<file path="src/rtl/time_capture_writer.sv">
// time_capture_writer: triggered capture of decimated signed 8-bit audio samples
// into the time-domain display memory (port A). One screen-width record is
// written per video frame.
// Ports:
//   ck100MHz, rstLow                    clock, async active-low reset
//   sampleValid, sampleIn               sample strobe and signed sample
//   trigLevel, trigAuto                 signed trigger threshold, auto-trigger enable
//   decim                               keep every (decim+1)-th valid sample (latched in ARM)
//   frameSync                           vertical-blank pulse used to re-arm after a record
//   enaTime, weaTime, addraTime, dinaTime  display-memory write port A
//   captureBusy, captureDone            busy while armed/capturing, pulse on final write
module time_capture_writer #(
  parameter int unsigned CAPTURE_LEN  = 640,
  parameter int unsigned AUTO_TIMEOUT = 4096
) (
  input  logic       ck100MHz,
  input  logic       rstLow,
  input  logic       sampleValid,
  input  logic [7:0] sampleIn,
  input  logic [7:0] trigLevel,
  input  logic       trigAuto,
  input  logic [3:0] decim,
  input  logic       frameSync,
  output logic       enaTime,
  output logic       weaTime,
  output logic [9:0] addraTime,
  output logic [7:0] dinaTime,
  output logic       captureBusy,
  output logic       captureDone
);

  localparam int unsigned AW = 10;
  localparam int unsigned DW = 8;
  localparam int unsigned CW = 4;
  localparam int unsigned TW = $clog2(AUTO_TIMEOUT + 2);
  localparam logic [AW-1:0] LAST_ADDR = AW'(CAPTURE_LEN - 1);
  localparam logic [TW-1:0] TO_LIMIT  = TW'(AUTO_TIMEOUT);

  typedef enum logic [1:0] {
    S_ARM  = 2'd0,
    S_WAIT = 2'd1,
    S_CAPT = 2'd2,
    S_HOLD = 2'd3
  } state_e;

  state_e        state_q, state_d;
  logic [CW-1:0] decim_q, decim_d;
  logic [CW-1:0] dcnt_q, dcnt_d;
  logic [DW-1:0] prev_q, prev_d;
  logic          prev_vld_q, prev_vld_d;
  logic [TW-1:0] to_q, to_d;
  logic [AW-1:0] widx_q, widx_d;
  logic          hold_arm_q, hold_arm_d;
  logic          ena_q, ena_d;
  logic [AW-1:0] addr_q, addr_d;
  logic [DW-1:0] din_q, din_d;
  logic          busy_q, busy_d;
  logic          done_q, done_d;

  logic          accept_c;
  logic          cross_c;
  logic          auto_c;
  logic [DW-1:0] conv_c;
  logic          wr_c;
  logic [AW-1:0] wr_idx_c;

  // Sample qualification, rising-edge trigger detection and display conversion
  assign accept_c = sampleValid && (dcnt_q == decim_q);
  assign cross_c  = prev_vld_q && ($signed(prev_q) < $signed(trigLevel))
                    && ($signed(sampleIn) >= $signed(trigLevel));
  assign auto_c   = trigAuto && (to_q >= TO_LIMIT);
  // {~s[7], s[6:0]} >> 1 : offset-binary, halved to 0..127
  assign conv_c   = {1'b0, ~sampleIn[7], sampleIn[6:1]};

  // State and datapath registers
  always_ff @(posedge ck100MHz or negedge rstLow) begin
    if (!rstLow) begin
      state_q    <= S_ARM;
      decim_q    <= '0;
      dcnt_q     <= '0;
      prev_q     <= '0;
      prev_vld_q <= 1'b0;
      to_q       <= '0;
      widx_q     <= '0;
      hold_arm_q <= 1'b0;
      ena_q      <= 1'b0;
      addr_q     <= '0;
      din_q      <= '0;
      busy_q     <= 1'b0;
      done_q     <= 1'b0;
    end else begin
      state_q    <= state_d;
      decim_q    <= decim_d;
      dcnt_q     <= dcnt_d;
      prev_q     <= prev_d;
      prev_vld_q <= prev_vld_d;
      to_q       <= to_d;
      widx_q     <= widx_d;
      hold_arm_q <= hold_arm_d;
      ena_q      <= ena_d;
      addr_q     <= addr_d;
      din_q      <= din_d;
      busy_q     <= busy_d;
      done_q     <= done_d;
    end
  end

  // Next-state and registered-output logic
  always_comb begin
    state_d    = state_q;
    decim_d    = decim_q;
    dcnt_d     = dcnt_q;
    prev_d     = prev_q;
    prev_vld_d = prev_vld_q;
    to_d       = to_q;
    widx_d     = widx_q;
    hold_arm_d = 1'b0;
    ena_d      = 1'b0;
    addr_d     = addr_q;
    din_d      = din_q;
    done_d     = 1'b0;
    wr_c       = 1'b0;
    wr_idx_c   = widx_q;

    // Decimation counter only runs while armed or capturing
    if ((state_q == S_WAIT || state_q == S_CAPT) && sampleValid) begin
      dcnt_d = accept_c ? '0 : dcnt_q + CW'(1);
    end

    case (state_q)
      S_ARM: begin
        decim_d    = decim;
        dcnt_d     = '0;
        prev_vld_d = 1'b0;
        to_d       = '0;
        widx_d     = '0;
        state_d    = S_WAIT;
      end
      S_WAIT: begin
        if (accept_c) begin
          prev_d     = sampleIn;
          prev_vld_d = 1'b1;
          to_d       = auto_c ? to_q : to_q + TW'(1);
          if (auto_c || cross_c) begin
            wr_c     = 1'b1;
            wr_idx_c = '0;
          end
        end
      end
      S_CAPT: begin
        if (accept_c) begin
          wr_c     = 1'b1;
          wr_idx_c = widx_q;
        end
      end
      S_HOLD: begin
        // Ignore a frameSync coinciding with the final write
        hold_arm_d = 1'b1;
        if (hold_arm_q && frameSync) begin
          state_d = S_ARM;
        end
      end
      default: state_d = S_ARM;
    endcase

    // One write per accepted sample; the last address closes the record
    if (wr_c) begin
      ena_d  = 1'b1;
      addr_d = wr_idx_c;
      din_d  = conv_c;
      widx_d = wr_idx_c + AW'(1);
      if (wr_idx_c == LAST_ADDR) begin
        done_d  = 1'b1;
        state_d = S_HOLD;
      end else begin
        state_d = S_CAPT;
      end
    end

    busy_d = (state_d == S_WAIT) || (state_d == S_CAPT);
  end

  assign enaTime     = ena_q;
  assign weaTime     = ena_q;
  assign addraTime   = addr_q;
  assign dinaTime    = din_q;
  assign captureBusy = busy_q;
  assign captureDone = done_q;

endmodule
</file>
<file path="config.mk">
export PLATFORM = ihp-sg13g2
export DESIGN_NAME = time_capture_writer
export DESIGN_NICKNAME = d
export VERILOG_FILES = /design/src/rtl/time_capture_writer.sv
export SDC_FILE = /design/constraint.sdc
export NUM_CORES = 1
export LEC_CHECK = 0
export ABC_AREA = 1
export BUFFER_PORTS_ARGS = -buffer_cell sg13g2_buf_2
export CELL_PAD_IN_SITES_DETAIL_PLACEMENT = 1
export CELL_PAD_IN_SITES_GLOBAL_PLACEMENT = 2
export CORE_MARGIN = 35
export CORE_UTILIZATION = 33
export DETAILED_ROUTE_END_ITERATION = 10
export PLACE_DENSITY = 0.81
export RECOVER_POWER = 50
export SYNTH_ARGS = -nofsm -noshare
export SYNTH_HDL_FRONTEND = slang
export SYNTH_SLANG_ARGS = --single-unit
export TNS_END_PERCENT = 100
</file>
<file path="constraint.sdc">
create_clock -name ck100MHz -period 1.5 [get_ports ck100MHz]
set_input_delay 0.3 -clock ck100MHz [delete_from_list [all_inputs] [get_ports ck100MHz]]
set_output_delay 0.3 -clock ck100MHz [all_outputs]
set_load 0.01 [all_outputs]
</file>
==> summary.md, run 1 <==
| Metric | Value |
|---|---|
| Status | finished with violations |
| Tcrit/Tclk final | 1.01 |
| RR Startpoint | decim_q[2]$_DFFE_PN0P_ |
| Seq cells post-synth | 63 |
| Vias per inst | 5.38 |
| Setup Skew | 0.00232 ns |
| R2R cell count | 14 |
| Largest net degree at the start of global routing | 17 |
| N_taps | 0 |
| CTS Sinks | 63 |
| Netlist cell types | 28 |
| Sequential area share after synthesis | 0.546 |
| Pins over their fanout limit | 1 |
| Initial antenna violation count | 0 |
| Core Util, Final | 0.456 |
| Synth Flop Type | dfrbpq_1 |
| Root buf cell | buf_4 |
| HP Class | in2reg |
| Mapped Area | 5650 um2 |
| Reg-to-reg critical path endpoint | to_q[6]$_DFFE_PN0P_ |
| WHS | 0.133 ns |
| Post-Syn Nets | 408 |
| Pins Over Slew Limit | 0 |
| Rows | 33 |
| GPL Wtd Cong | 0.509 |
| Metal2 WL | 7030 um |
| Fin Setup TNS | -0.0322 ns |
| Remaining antenna violation count after routing | 0 |
| Kind of critical path | reg2reg |
| CP required | 1.71 ns |
| Global route total overflow | 0 |
| Yosys warns | 1 |
| # port buffers | 45 |
| Die Y-Extent | 201 um |
| Worst Setup End Kind | register |
| Critical Path Fanout Max | 3 |
| I/O pin total | 47 |
| CTS Buf Count | 17 |
| Max Cap Viol | 0 |
| N_diodes | 0 |
| Dpl ws | -0.234 ns |
| Layout cell share with drive strength beyond 1 | 0.262 |
| PwrDens | 754 nW/um2 |
| Total length of routed Metal3 wires | 5440 um |
| Pleak | 0.535 uW |
| Core area | 16300 um2 |
| Clock Tree Buf Depth | 2 |
| First-pass iteration count of the detailed router | 4 |
| Post-Synthesis Cells | 383 |
| Net count reported at finish | 564 |
| GR Util All Layers | 0.0423 |
| Syn Area/Cell | 14.7 um2 |
| Die footprint | 40300 um2 |
| Critical Path AT | 1.72 ns |
| CTS H-tree depth | 4 |
| Failing checks | fanout limit, setup timing |
| First-pass GRT wire length | 19400 um |
| Critical Path Source | decim_q[2]$_DFFE_PN0P_ |
| Worst-skew pair later-pin latency | 0.33 ns |
| CTS tree | done |
| Achievable Freq | 662 MHz |
| Vias in the first global route | 3113 |
| Reg2reg setup slack | -0.01 ns |
| WL Metal4 | 36 um |
| Starting density of the core | 0.347 |
| Post-Layout Cell Count | 538 |
| Peak supply drop | 5.95 mV |
| Reg clk slew, reported paths | 0.03 ns |
| Fin. Hold Viols | 0 |
| Drt wl/cell | 23.3 um |
| Post-route setup slack | -0.0116 ns |
| Routed wire length | 12500 um |
| DRC | 0 |
| Fin crit period | 1.51 ns |
| Die span in x | 201 um |
| Worst setup path end | to_q[6]$_DFFE_PN0P_ |
| Detailed Route Iter0 Violations | 73 |
| Final HPWL DP | 9920 um |
| RSZ-0062 raised after global routing | true |
| Placed insts | 504 |
| Final setup fails | 5 |
| Startpoint Class | register |
| Worst-Margin Slew | 0.257 ns |
| Relative slew margins | 0.898 |
| Vias | 2896 |
| Area delta synth->final | 31.6% |
[timing repair]
action | in CTS | in global routing
gates cloned | 0 | 0
gates resized for setup | 10 | 41
hold buffers | 0 | 0
setup buffers | 5 | 17
pin swaps | 4 | 20
endpoints found under the setup margin | 26 | 39
[cells by family (layout without fill, tap and decap cells)]
logic type / Yosys count / in the layout / synth area share
buffers and inverters: 76 / 231 / 0.0800
AOI/OAI and AO/OA: 64 / 64 / 0.108
and+or+nand+nor: 175 / 175 / 0.253
xor gates and xnor gates: 2 / 2 / 0.00514
muxes: 2 / 2 / 0.00643
DFF: 63 / 63 / 0.546
other: 1 / 1 / 0.00129
[where the power goes]
| part | internal (uW) | total (uW) | switching, uW |
|---|---|---|---|
| clock network | 804 | 1270 | 461 |
| registers | 2940 | 3120 | 179 |
| logic | 518 | 1220 | 700 |
| total | 4260 | 5600 | 1340 |
[worst min path at each step]
stage	slack, ns	endpoint	start	cells past startpoint
global route	0.11	decim_q[1]$_DFFE_PN0P_	decim[1]	3
detailed placement	0.28	dinaTime[1]$_DFFE_PN0P_	dinaTime[1]$_DFFE_PN0P_	2
finish	0.13	decim_q[1]$_DFFE_PN0P_	decim[1]	3
global placement	0.27	to_q[8]$_DFFE_PN0P_	to_q[8]$_DFFE_PN0P_	1
CTS	0.12	decim_q[1]$_DFFE_PN0P_	decim[1]	3
floorplan	0.26	to_q[8]$_DFFE_PN0P_	to_q[8]$_DFFE_PN0P_	1
[flip-flops by register name, summed over array words and instances, names as in the netlist, 2 cells and up]
| signal | flops |
|---|---|
| dcnt_q | 4 |
| to_q | 13 |
| addraTime | 10 |
| widx_q | 10 |
| decim_q | 4 |
| dinaTime | 7 |
| state_q | 2 |
| prev_q | 8 |
[worst max-delay path: stages, from the launching register on]
cell	delay, ns
dfrbpq_1	0.18
inv_2	0.03
buf_2	0.07
a221oi_1	0.20
nand2_2	0.10
nand2_2	0.05
nand3_1	0.11
nor3_2	0.12
nand2_2	0.08
nor3_2	0.10
nand2_2	0.08
buf_2	0.09
nor2_2	0.07
buf_2	0.09
nor3_2	0.03
[final cells by class]
| type | count | area (um2) |
|---|---|---|
| Inverter | 68 | 428 |
| Clock buffer | 17 | 392 |
| Fill cell | 1194 | 8850 |
| Timing Repair Buffer | 145 | 1260 |
| Multi-Input combinational cell | 243 | 2250 |
| Tie cell | 1 | 7.26 |
| Clock inverter | 1 | 5.44 |
| Sequential cell | 63 | 3090 |
[synth_stat cells, types with 2 or more instances]
cell / number / area share
nor2_2: 4 / 0.0077
a21o_1: 2 / 0.0045
nor3_1: 12 / 0.019
nor2_1: 42 / 0.054
o21ai_1: 38 / 0.061
buf_1: 5 / 0.0064
mux2_1: 2 / 0.0064
a22oi_1: 10 / 0.019
inv_2: 4 / 0.0051
inv_4: 2 / 0.0039
nand3_1: 22 / 0.035
nand2_2: 7 / 0.013
buf_2: 3 / 0.0048
nand2_1: 77 / 0.099
dfrbpq_1: 63 / 0.55
nor2b_1: 3 / 0.0048
a21oi_1: 13 / 0.021
inv_1: 62 / 0.060
nor3_2: 3 / 0.0087
[per-layer routing]
layer,track usage,vias up,part of all wire
Metal1,-,1579,-
Metal2,0.104,1302,0.56
Metal4,0,0,0.0029
Metal3,0.0691,15,0.44
Metal5,0,-,0
[metrics by stage]
step / total power [uW] / area, um2
after floorplan: 3760 / 5700
after global placement: 4210 / 6740
after detailed placement: 4270 / 6740
after CTS: 5590 / 7220
after global routing: 5910 / 7430
final: 5600 / 7430
[layout by cell type (no fill, tap or decap), types with 2 or more instances in the layout]
cell and n:
a21o_1 2, nor2_1 32, o21ai_1 38, nand2_2 23, nand2_1 61, dfrbpq_2 2, inv_2 8, inv_1 57
nor3_1 7, a21oi_1 12, dfrbpq_1 61, buf_8 22, nor3_2 8, nor2b_1 2, buf_4 2, buf_1 84
inv_8 3, a22oi_1 10, nor2_2 14, nand3_1 22, buf_2 54, mux2_1 2
(Power assumes the default switching activity.)
==> run 2, diff against run 1 <==
Settings changed: SETUP_SLACK_MARGIN from default to 0.15.
==> run 2 against run 1 <==
  * The run still ends with fanout limit, setup timing unresolved
  * Register-to-register slack worse by 0.09 ns
  * Maximum frequency is 5.4% lower
  * Power is 4.0% higher
  * Critical path type unchanged
  * Largest cell class unchanged
  * Critical endpoint is now dcnt_q[3]$_DFFE_PN0P_
==> summary.md, run 2 (synthesized netlist as in run 1, its figures left out) <==
| Metric | Value |
|---|---|
| Starting density of the core | 0.347 (unchanged) |
| Peak supply drop | 11.0 mV (+85%) |
| RR Startpoint | dcnt_q[0]$_DFFE_PN0P_ |
| Vias per inst | 5.32 (-1.1%) |
| Rows | 33 (unchanged) |
| Reg clk slew, reported paths | 0.03 ns (about the same) |
| Reg-to-reg critical path endpoint | dcnt_q[3]$_DFFE_PN0P_ |
| Worst setup path end | dcnt_q[3]$_DFFE_PN0P_ |
| CP max stage cell | dfrbpq_2 |
| Critical Path Fanout Max | 3 (unchanged) |
| Fin. Hold Viols | 0 (unchanged) |
| Crit path max-delay family | buffers and inverters |
| WP depth | 17 (+3) |
| Pins over their fanout limit | 1 (unchanged) |
| CP Cell Sequence | inv_4 -> buf_2 -> buf_1 -> buf_1 -> buf_1 -> buf_2 -> buf_2 -> buf_1 -> buf_1 -> buf_1 -> buf_1 -> buf_1 -> buf_2 -> nor3_2 -> nand2_2 -> o21ai_1 -> a22oi_1 |
| Detailed Route Iter0 Violations | 109 (+49%) |
| Reg2reg setup slack | -0.1 ns (-0.09 ns) |
| Failing checks | fanout limit, setup timing |
| Most flops, register | to_q |
| Total power | 5830 uW (+4.0%) |
| Post-Layout Cell Count | 547 (+1.7%) |
| Relative slew margins | 0.903 (+0.00533) |
| Dpl ws | -0.261 ns (-0.0275 ns) |
| GRT Metal2 Usage | 0.112 (+0.00811) |
| Achievable Freq | 626 MHz (-5.4%) |
| DRC | 0 (unchanged) |
| Die Y-Extent | 201 um (unchanged) |
| CTS Hold Bufs | 0 (unchanged) |
| Drt wl/cell | 23.8 um (+2.3%) |
| Root buf cell | buf_4 |
| Worst Setup End Kind | register |
| CTS H-tree depth | 4 (unchanged) |
| Global route total overflow | 0 (unchanged) |
| CP peak stage delay | 0.21 ns (about the same) |
| Vias in the first global route | 3173 (+1.9%) |
| Routed wire length | 13000 um (+4.1%) |
| N_taps | 0 (unchanged) |
| Area delta synth->final | 37.7% |
| Die span in x | 201 um (unchanged) |
| Pins Over Slew Limit | 0 (unchanged) |
| Largest net degree at the start of global routing | 17 (unchanged) |
| PwrDens | 749 nW/um2 (-0.65%) |
| Global Route Metal4 Usage | 0 (unchanged) |
| Final HPWL DP | 9570 um (-3.5%) |
| Kind of critical path | reg2reg |
| Initial antenna violation count | 0 (unchanged) |
| Pleak | 0.521 uW (-2.7%) |
| Core area | 16300 um2 (unchanged) |
| Remaining antenna violation count after routing | 0 (unchanged) |
| First-pass iteration count of the detailed router | 4 (unchanged) |
| GR Util All Layers | 0.0437 (+0.00141) |
| Startpoint Class | register |
| CP required | 1.70 ns (about the same) |
| First-pass GRT wire length | 19900 um (+2.9%) |
| Max reg flops | 13 (unchanged) |
| N_diodes | 0 (unchanged) |
| Placed insts | 495 (-1.8%) |
| RSZ-0062 raised after global routing | true |
| Metal3 usage | 0.0677 (-0.00139) |
| CTS Buf Count | 17 (unchanged) |
| Die footprint | 40300 um2 (unchanged) |
| Worst-Margin Slew | 0.243 ns (-0.0134 ns) |
| I/O pin total | 47 (unchanged) |
| # port buffers | 45 (unchanged) |
| Status | finished with violations |
| Gr busiest metal | Metal2 |
| Crit path top cell by count | buf_1 |
| Critical Path Source | dcnt_q[0]$_DFFE_PN0P_ |
| Tcrit/Tclk final | 1.06 (+0.0572) |
| GPL Wtd Cong | 0.505 (-0.71%) |
| Clock Tree Buf Depth | 2 (unchanged) |
| Critical Path AT | 1.79 ns (+0.07 ns) |
| Fin crit period | 1.60 ns (+0.0858 ns) |
| R2R cell count | 17 (+3) |
| Max Cap Viol | 0 (unchanged) |
| CP bufs+invs | 13 (+9) |
| WHS | 0.138 ns (+0.00506 ns) |
| Worst-skew pair later-pin latency | 0.33 ns (about the same) |
| Net count reported at finish | 573 (+1.6%) |
| CTS Sinks | 63 (unchanged) |
| Post-route setup slack | -0.0974 ns (-0.0858 ns) |
| Setup Skew | 0.00310 ns (+0.000782 ns) |
| Final setup fails | 9 (+4) |
| Commonest non-fill, non-tap cells in the layout | 82 x buf_1, 63 x buf_2, 55 x dfrbpq_1 |
| CTS tree | done |
| Layout cell share with drive strength beyond 1 | 0.340 (+0.0780) |
| HP Class | in2reg |
| Commonest non-fill, non-tap cell in the layout | buf_1 |
| Vias | 2912 (+0.55%) |
[run 2: changes by cell type in the layout (fill, tap and decap cells not counted), moves of 6 or more]
cell and delta:
nand2_1 -16, buf_2 +9, nand2_2 +16, dfrbpq_1 -6, nor2_2 +6, nor2_1 -6, dfrbpq_2 +6
[run 2: how the worst min path moves through the flow]
stage                                       start  slack [ns]  depth (start not counted)                      end
after floorplan               to_q[8]$_DFFE_PN0P_        0.26                          1      to_q[8]$_DFFE_PN0P_
after global placement        to_q[8]$_DFFE_PN0P_        0.28                          1      to_q[8]$_DFFE_PN0P_
after detailed placement  dinaTime[1]$_DFFE_PN0P_        0.28                          2  dinaTime[1]$_DFFE_PN0P_
after CTS                                decim[0]        0.12                          3   decim_q[0]$_DFFE_PN0P_
after global routing                     decim[0]        0.12                          3   decim_q[0]$_DFFE_PN0P_
final                                    decim[0]        0.14                          3   decim_q[0]$_DFFE_PN0P_
[run 2: routing by layer]
metal	vias up	wire, um
Metal5	-	0
Metal4	0	113
Metal3	25	5270
Metal2	1289	7640
Metal1	1598	-
[run 2: layout make-up]
cell class / instances / area (um2)
flip-flops and latches: 63 / 3100
inverters: 68 / 445
multi-input cells: 243 / 2340
clock inverters: 1 / 5.44
fillers: 1174 / 8510
tie cells: 1 / 7.26
repair buffers: 154 / 1490
clock buffers: 17 / 392
[run 2: timing repair]
action | in CTS | in global routing
resized for setup | 50 | 52
setup endpoints to repair | 40 | 52
setup buffers | 28 | 6
pin swaps | 23 | 22
[run 2: worst reg2reg max path: stages, from the launching register on]
cell and delay [ns]:
dfrbpq_2 0.21, inv_4 0.04, buf_2 0.07, buf_1 0.07, buf_1 0.07, buf_1 0.07, buf_2 0.07, buf_2 0.07
buf_1 0.07, buf_1 0.07, buf_1 0.07, buf_1 0.06, buf_1 0.06, buf_2 0.09, nor3_2 0.11, nand2_2 0.07
o21ai_1 0.08, a22oi_1 0.11
[run 2: where the power goes]
| part | total, uW | internal (uW) | switching (uW) |
|---|---|---|---|
| logic | 1410 | 618 | 789 |
| clock network | 1270 | 804 | 468 |
| registers | 3150 | 2960 | 193 |
[run 2: metrics by stage]
stage | TNS [ns] | util | instance area, um2
finish | -0.260 | 0.478 | 7780
floorplan | -0.0684 | - | 5740
detailed placement | -5.54 | 0.409 | 6660
global placement | -3.68 | 0.409 | 6660
global route | -3.96 | 0.478 | 7780
CTS | 0 | 0.462 | 7520
==> run 3, diff against run 2 <==
Settings changed: PLACE_DENSITY 0.81 to default, PLACE_DENSITY_LB_ADDON from default to 0.15.
==> run 3 against run 2 <==
  * The flow still finishes with violations (fanout limit, setup timing)
  * Power shrank 3.1%
  * Clock-buffer cell count unchanged
  * Clock skew increased by 0.0028 ns
  * Non-clock buffer count is 6 higher
  * Clock power is essentially flat
  * Combinational power is 13% lower
  * Largest cell class unchanged
==> summary.md, run 3 (synthesized netlist as in run 1, its figures left out) <==
| Metric | Value |
|---|---|
| Critical Path Fanout Max | 7 (+4) |
| RR Startpoint | prev_q[1]$_DFFE_PN0P_ |
| CP required | 1.72 ns (+0.02 ns) |
| Relative slew margins | 0.896 (-0.00697) |
| Layout cell share with drive strength beyond 1 | 0.291 (-0.0489) |
| Most flops, register | to_q |
| Root buf cell | buf_4 |
| Vias | 2975 (+2.2%) |
| Reg-to-reg critical path endpoint | widx_q[9]$_DFFE_PN0P_ |
| Final instance area | 7580 um2 (-2.6%) |
| Vias in the first global route | 3205 (+1.0%) |
| Commonest non-fill, non-tap cells in the layout | 95 x buf_1, 59 x buf_2, 58 x nand2_1 |
| Status | finished with violations |
| HP Class | in2reg |
| Die span in x | 201 um (unchanged) |
| Fin. Hold Viols | 0 (unchanged) |
| Peak supply drop | 8.90 mV (-19%) |
| Routed wire length | 13100 um (+0.58%) |
| GPL Wtd Cong | 0.506 (+0.20%) |
| Pleak | 0.533 uW (+2.2%) |
| Setup Skew | 0.00591 ns (+0.00281 ns) |
| Clock Tree Buf Depth | 2 (unchanged) |
| Achievable Freq | 620 MHz (-0.90%) |
| Total power | 5650 uW (-3.1%) |
| Post-route setup slack | -0.112 ns (-0.0145 ns) |
| Reg clk slew, reported paths | 0.03 ns (about the same) |
| Worst-Margin Slew | 0.261 ns (+0.0175 ns) |
| Core Util, Final | 0.465 (-0.0125) |
| Global route total overflow | 0 (unchanged) |
| Pins over their fanout limit | 1 (unchanged) |
| I/O pin total | 47 (unchanged) |
| DRC | 0 (unchanged) |
| Final setup fails | 11 (+2) |
| Worst-skew pair later-pin latency | 0.33 ns (about the same) |
| N_diodes | 0 (unchanged) |
| R2R cell count | 20 (+3) |
| Area delta synth->final | 34.1% |
| Drt wl/cell | 23.7 um (-0.51%) |
| Die Y-Extent | 201 um (unchanged) |
| PwrDens | 745 nW/um2 (-0.49%) |
| Commonest non-fill, non-tap cell in the layout | buf_1 |
| Final HPWL DP | 9930 um (+3.7%) |
| CTS Buf Count | 17 (unchanged) |
| Fin crit period | 1.61 ns (+0.0145 ns) |
| Hold depth | 3 (unchanged) |
| Reg2reg setup slack | -0.11 ns (about the same) |
| Starting density of the core | 0.347 (unchanged) |
| Dpl ws | -0.251 ns (+0.0100 ns) |
| CTS Sinks | 63 (unchanged) |
| Startpoint Class | register |
| RSZ-0062 raised after global routing | true |
| Max reg flops | 13 (unchanged) |
| Largest net degree at the start of global routing | 17 (unchanged) |
| Net count reported at finish | 579 (+1.0%) |
| CTS Hold Bufs | 0 (unchanged) |
| GR Util All Layers | 0.0446 (+0.000947) |
| Tcrit/Tclk final | 1.07 (+0.00969) |
| HP Start | decim[0] |
| Dpl cell area | 6670 um2 (+0.11%) |
| Max Cap Viol | 0 (unchanged) |
| First-pass iteration count of the detailed router | 4 (unchanged) |
| # port buffers | 45 (unchanged) |
| Hold EP | decim_q[0]$_DFFE_PN0P_ |
| CTS tree | done |
| Rows | 33 (unchanged) |
| WHS | 0.135 ns (-0.00217 ns) |
| Core area | 16300 um2 (unchanged) |
| Die footprint | 40300 um2 (unchanged) |
| Pins Over Slew Limit | 0 (unchanged) |
| Failing checks | fanout limit, setup timing |
| Detailed Route Iter0 Violations | 86 (-21%) |
| Worst Setup End Kind | register |
| CTS H-tree depth | 4 (unchanged) |
| First-pass GRT wire length | 20400 um (+2.5%) |
| Initial antenna violation count | 0 (unchanged) |
| Kind of critical path | reg2reg |
| Vias per inst | 5.38 (+1.1%) |
| Remaining antenna violation count after routing | 0 (unchanged) |
| N_taps | 0 (unchanged) |
| Critical Path AT | 1.83 ns (+0.04 ns) |
==> run 3: changes by cell type in the layout (fill, tap and decap cells not counted), sizes merged <==
cell,delta
buf,+6
==> run 3: what timing repair did <==
action                                  CTS  global route
pin swaps                                10             9
setup buffers                            19            18
resized for setup                        34            40
cloned                                    0             0
endpoints found under the setup margin   42            50
==> run 3: metrics by stage <==
stage | instances | TNS [ns]
after global placement | 498 | -4.84
after floorplan | 383 | -0.0684
after detailed placement | 498 | -5.94
after global routing | 553 | -6.07
final | 553 | -0.502
after CTS | 535 | -0.0784
==> run 3: cell type report <==
type                            count  area [um2]
Timing Repair Buffer              160        1370
Inverter                           68         446
Clock inverter                      1        5.44
Fill cell                        1183        8710
Multi-Input combinational cell    243        2260
Clock buffer                       17         392
Tie cell                            1        7.26
Sequential cell                    63        3100
==> run 3: how the worst max path moves through the flow <==
stage | slack, ns | from | to | cells past startpoint
after floorplan | -0.05 | trigLevel[2] | captureBusy$_DFF_PN0_ | 20
after global placement | -0.20 | trigLevel[2] | widx_q[4]$_DFFE_PN0P_ | 20
after detailed placement | -0.25 | trigLevel[2] | widx_q[8]$_DFFE_PN0P_ | 20
after CTS | -0.03 | dcnt_q[0]$_DFFE_PN0P_ | to_q[8]$_DFFE_PN0P_ | 13
after global routing | -0.26 | prev_q[1]$_DFFE_PN0P_ | widx_q[7]$_DFFE_PN0P_ | 19
final | -0.11 | prev_q[1]$_DFFE_PN0P_ | widx_q[9]$_DFFE_PN0P_ | 20
==> run 3: critical path: stages, from the launching register on <==
cell and delay (ns):
dfrbpq_2 0.20, nor2_2 0.04, nor2_2 0.06, nand2_2 0.06, nand2_2 0.03, nand2_2 0.04
nand2_2 0.03, nand2_2 0.05, nand2_2 0.03, nand2_2 0.04, nand3_1 0.04, nand2_2 0.05
nand2_2 0.07, nand3_1 0.13, nor2_2 0.15, buf_1 0.12, buf_1 0.09, buf_1 0.07
nand4_1 0.09, nand3_1 0.06, nand2_1 0.04
==> run 3: routing by layer <==
metal / vias to the layer above / track usage / routed length, um
Metal5: - / 0 / 0
Metal4: 0 / 0 / 164
Metal3: 27 / 0.0747 / 5880
Metal2: 1334 / 0.107 / 7060
Metal1: 1614 / - / -
==> run 3: power by group <==
part	switching (uW)	internal, uW	total, uW
Clock	476	804	1280
Combinational	693	536	1230
Sequential	184	2950	3140
Total	1350	4290	5650
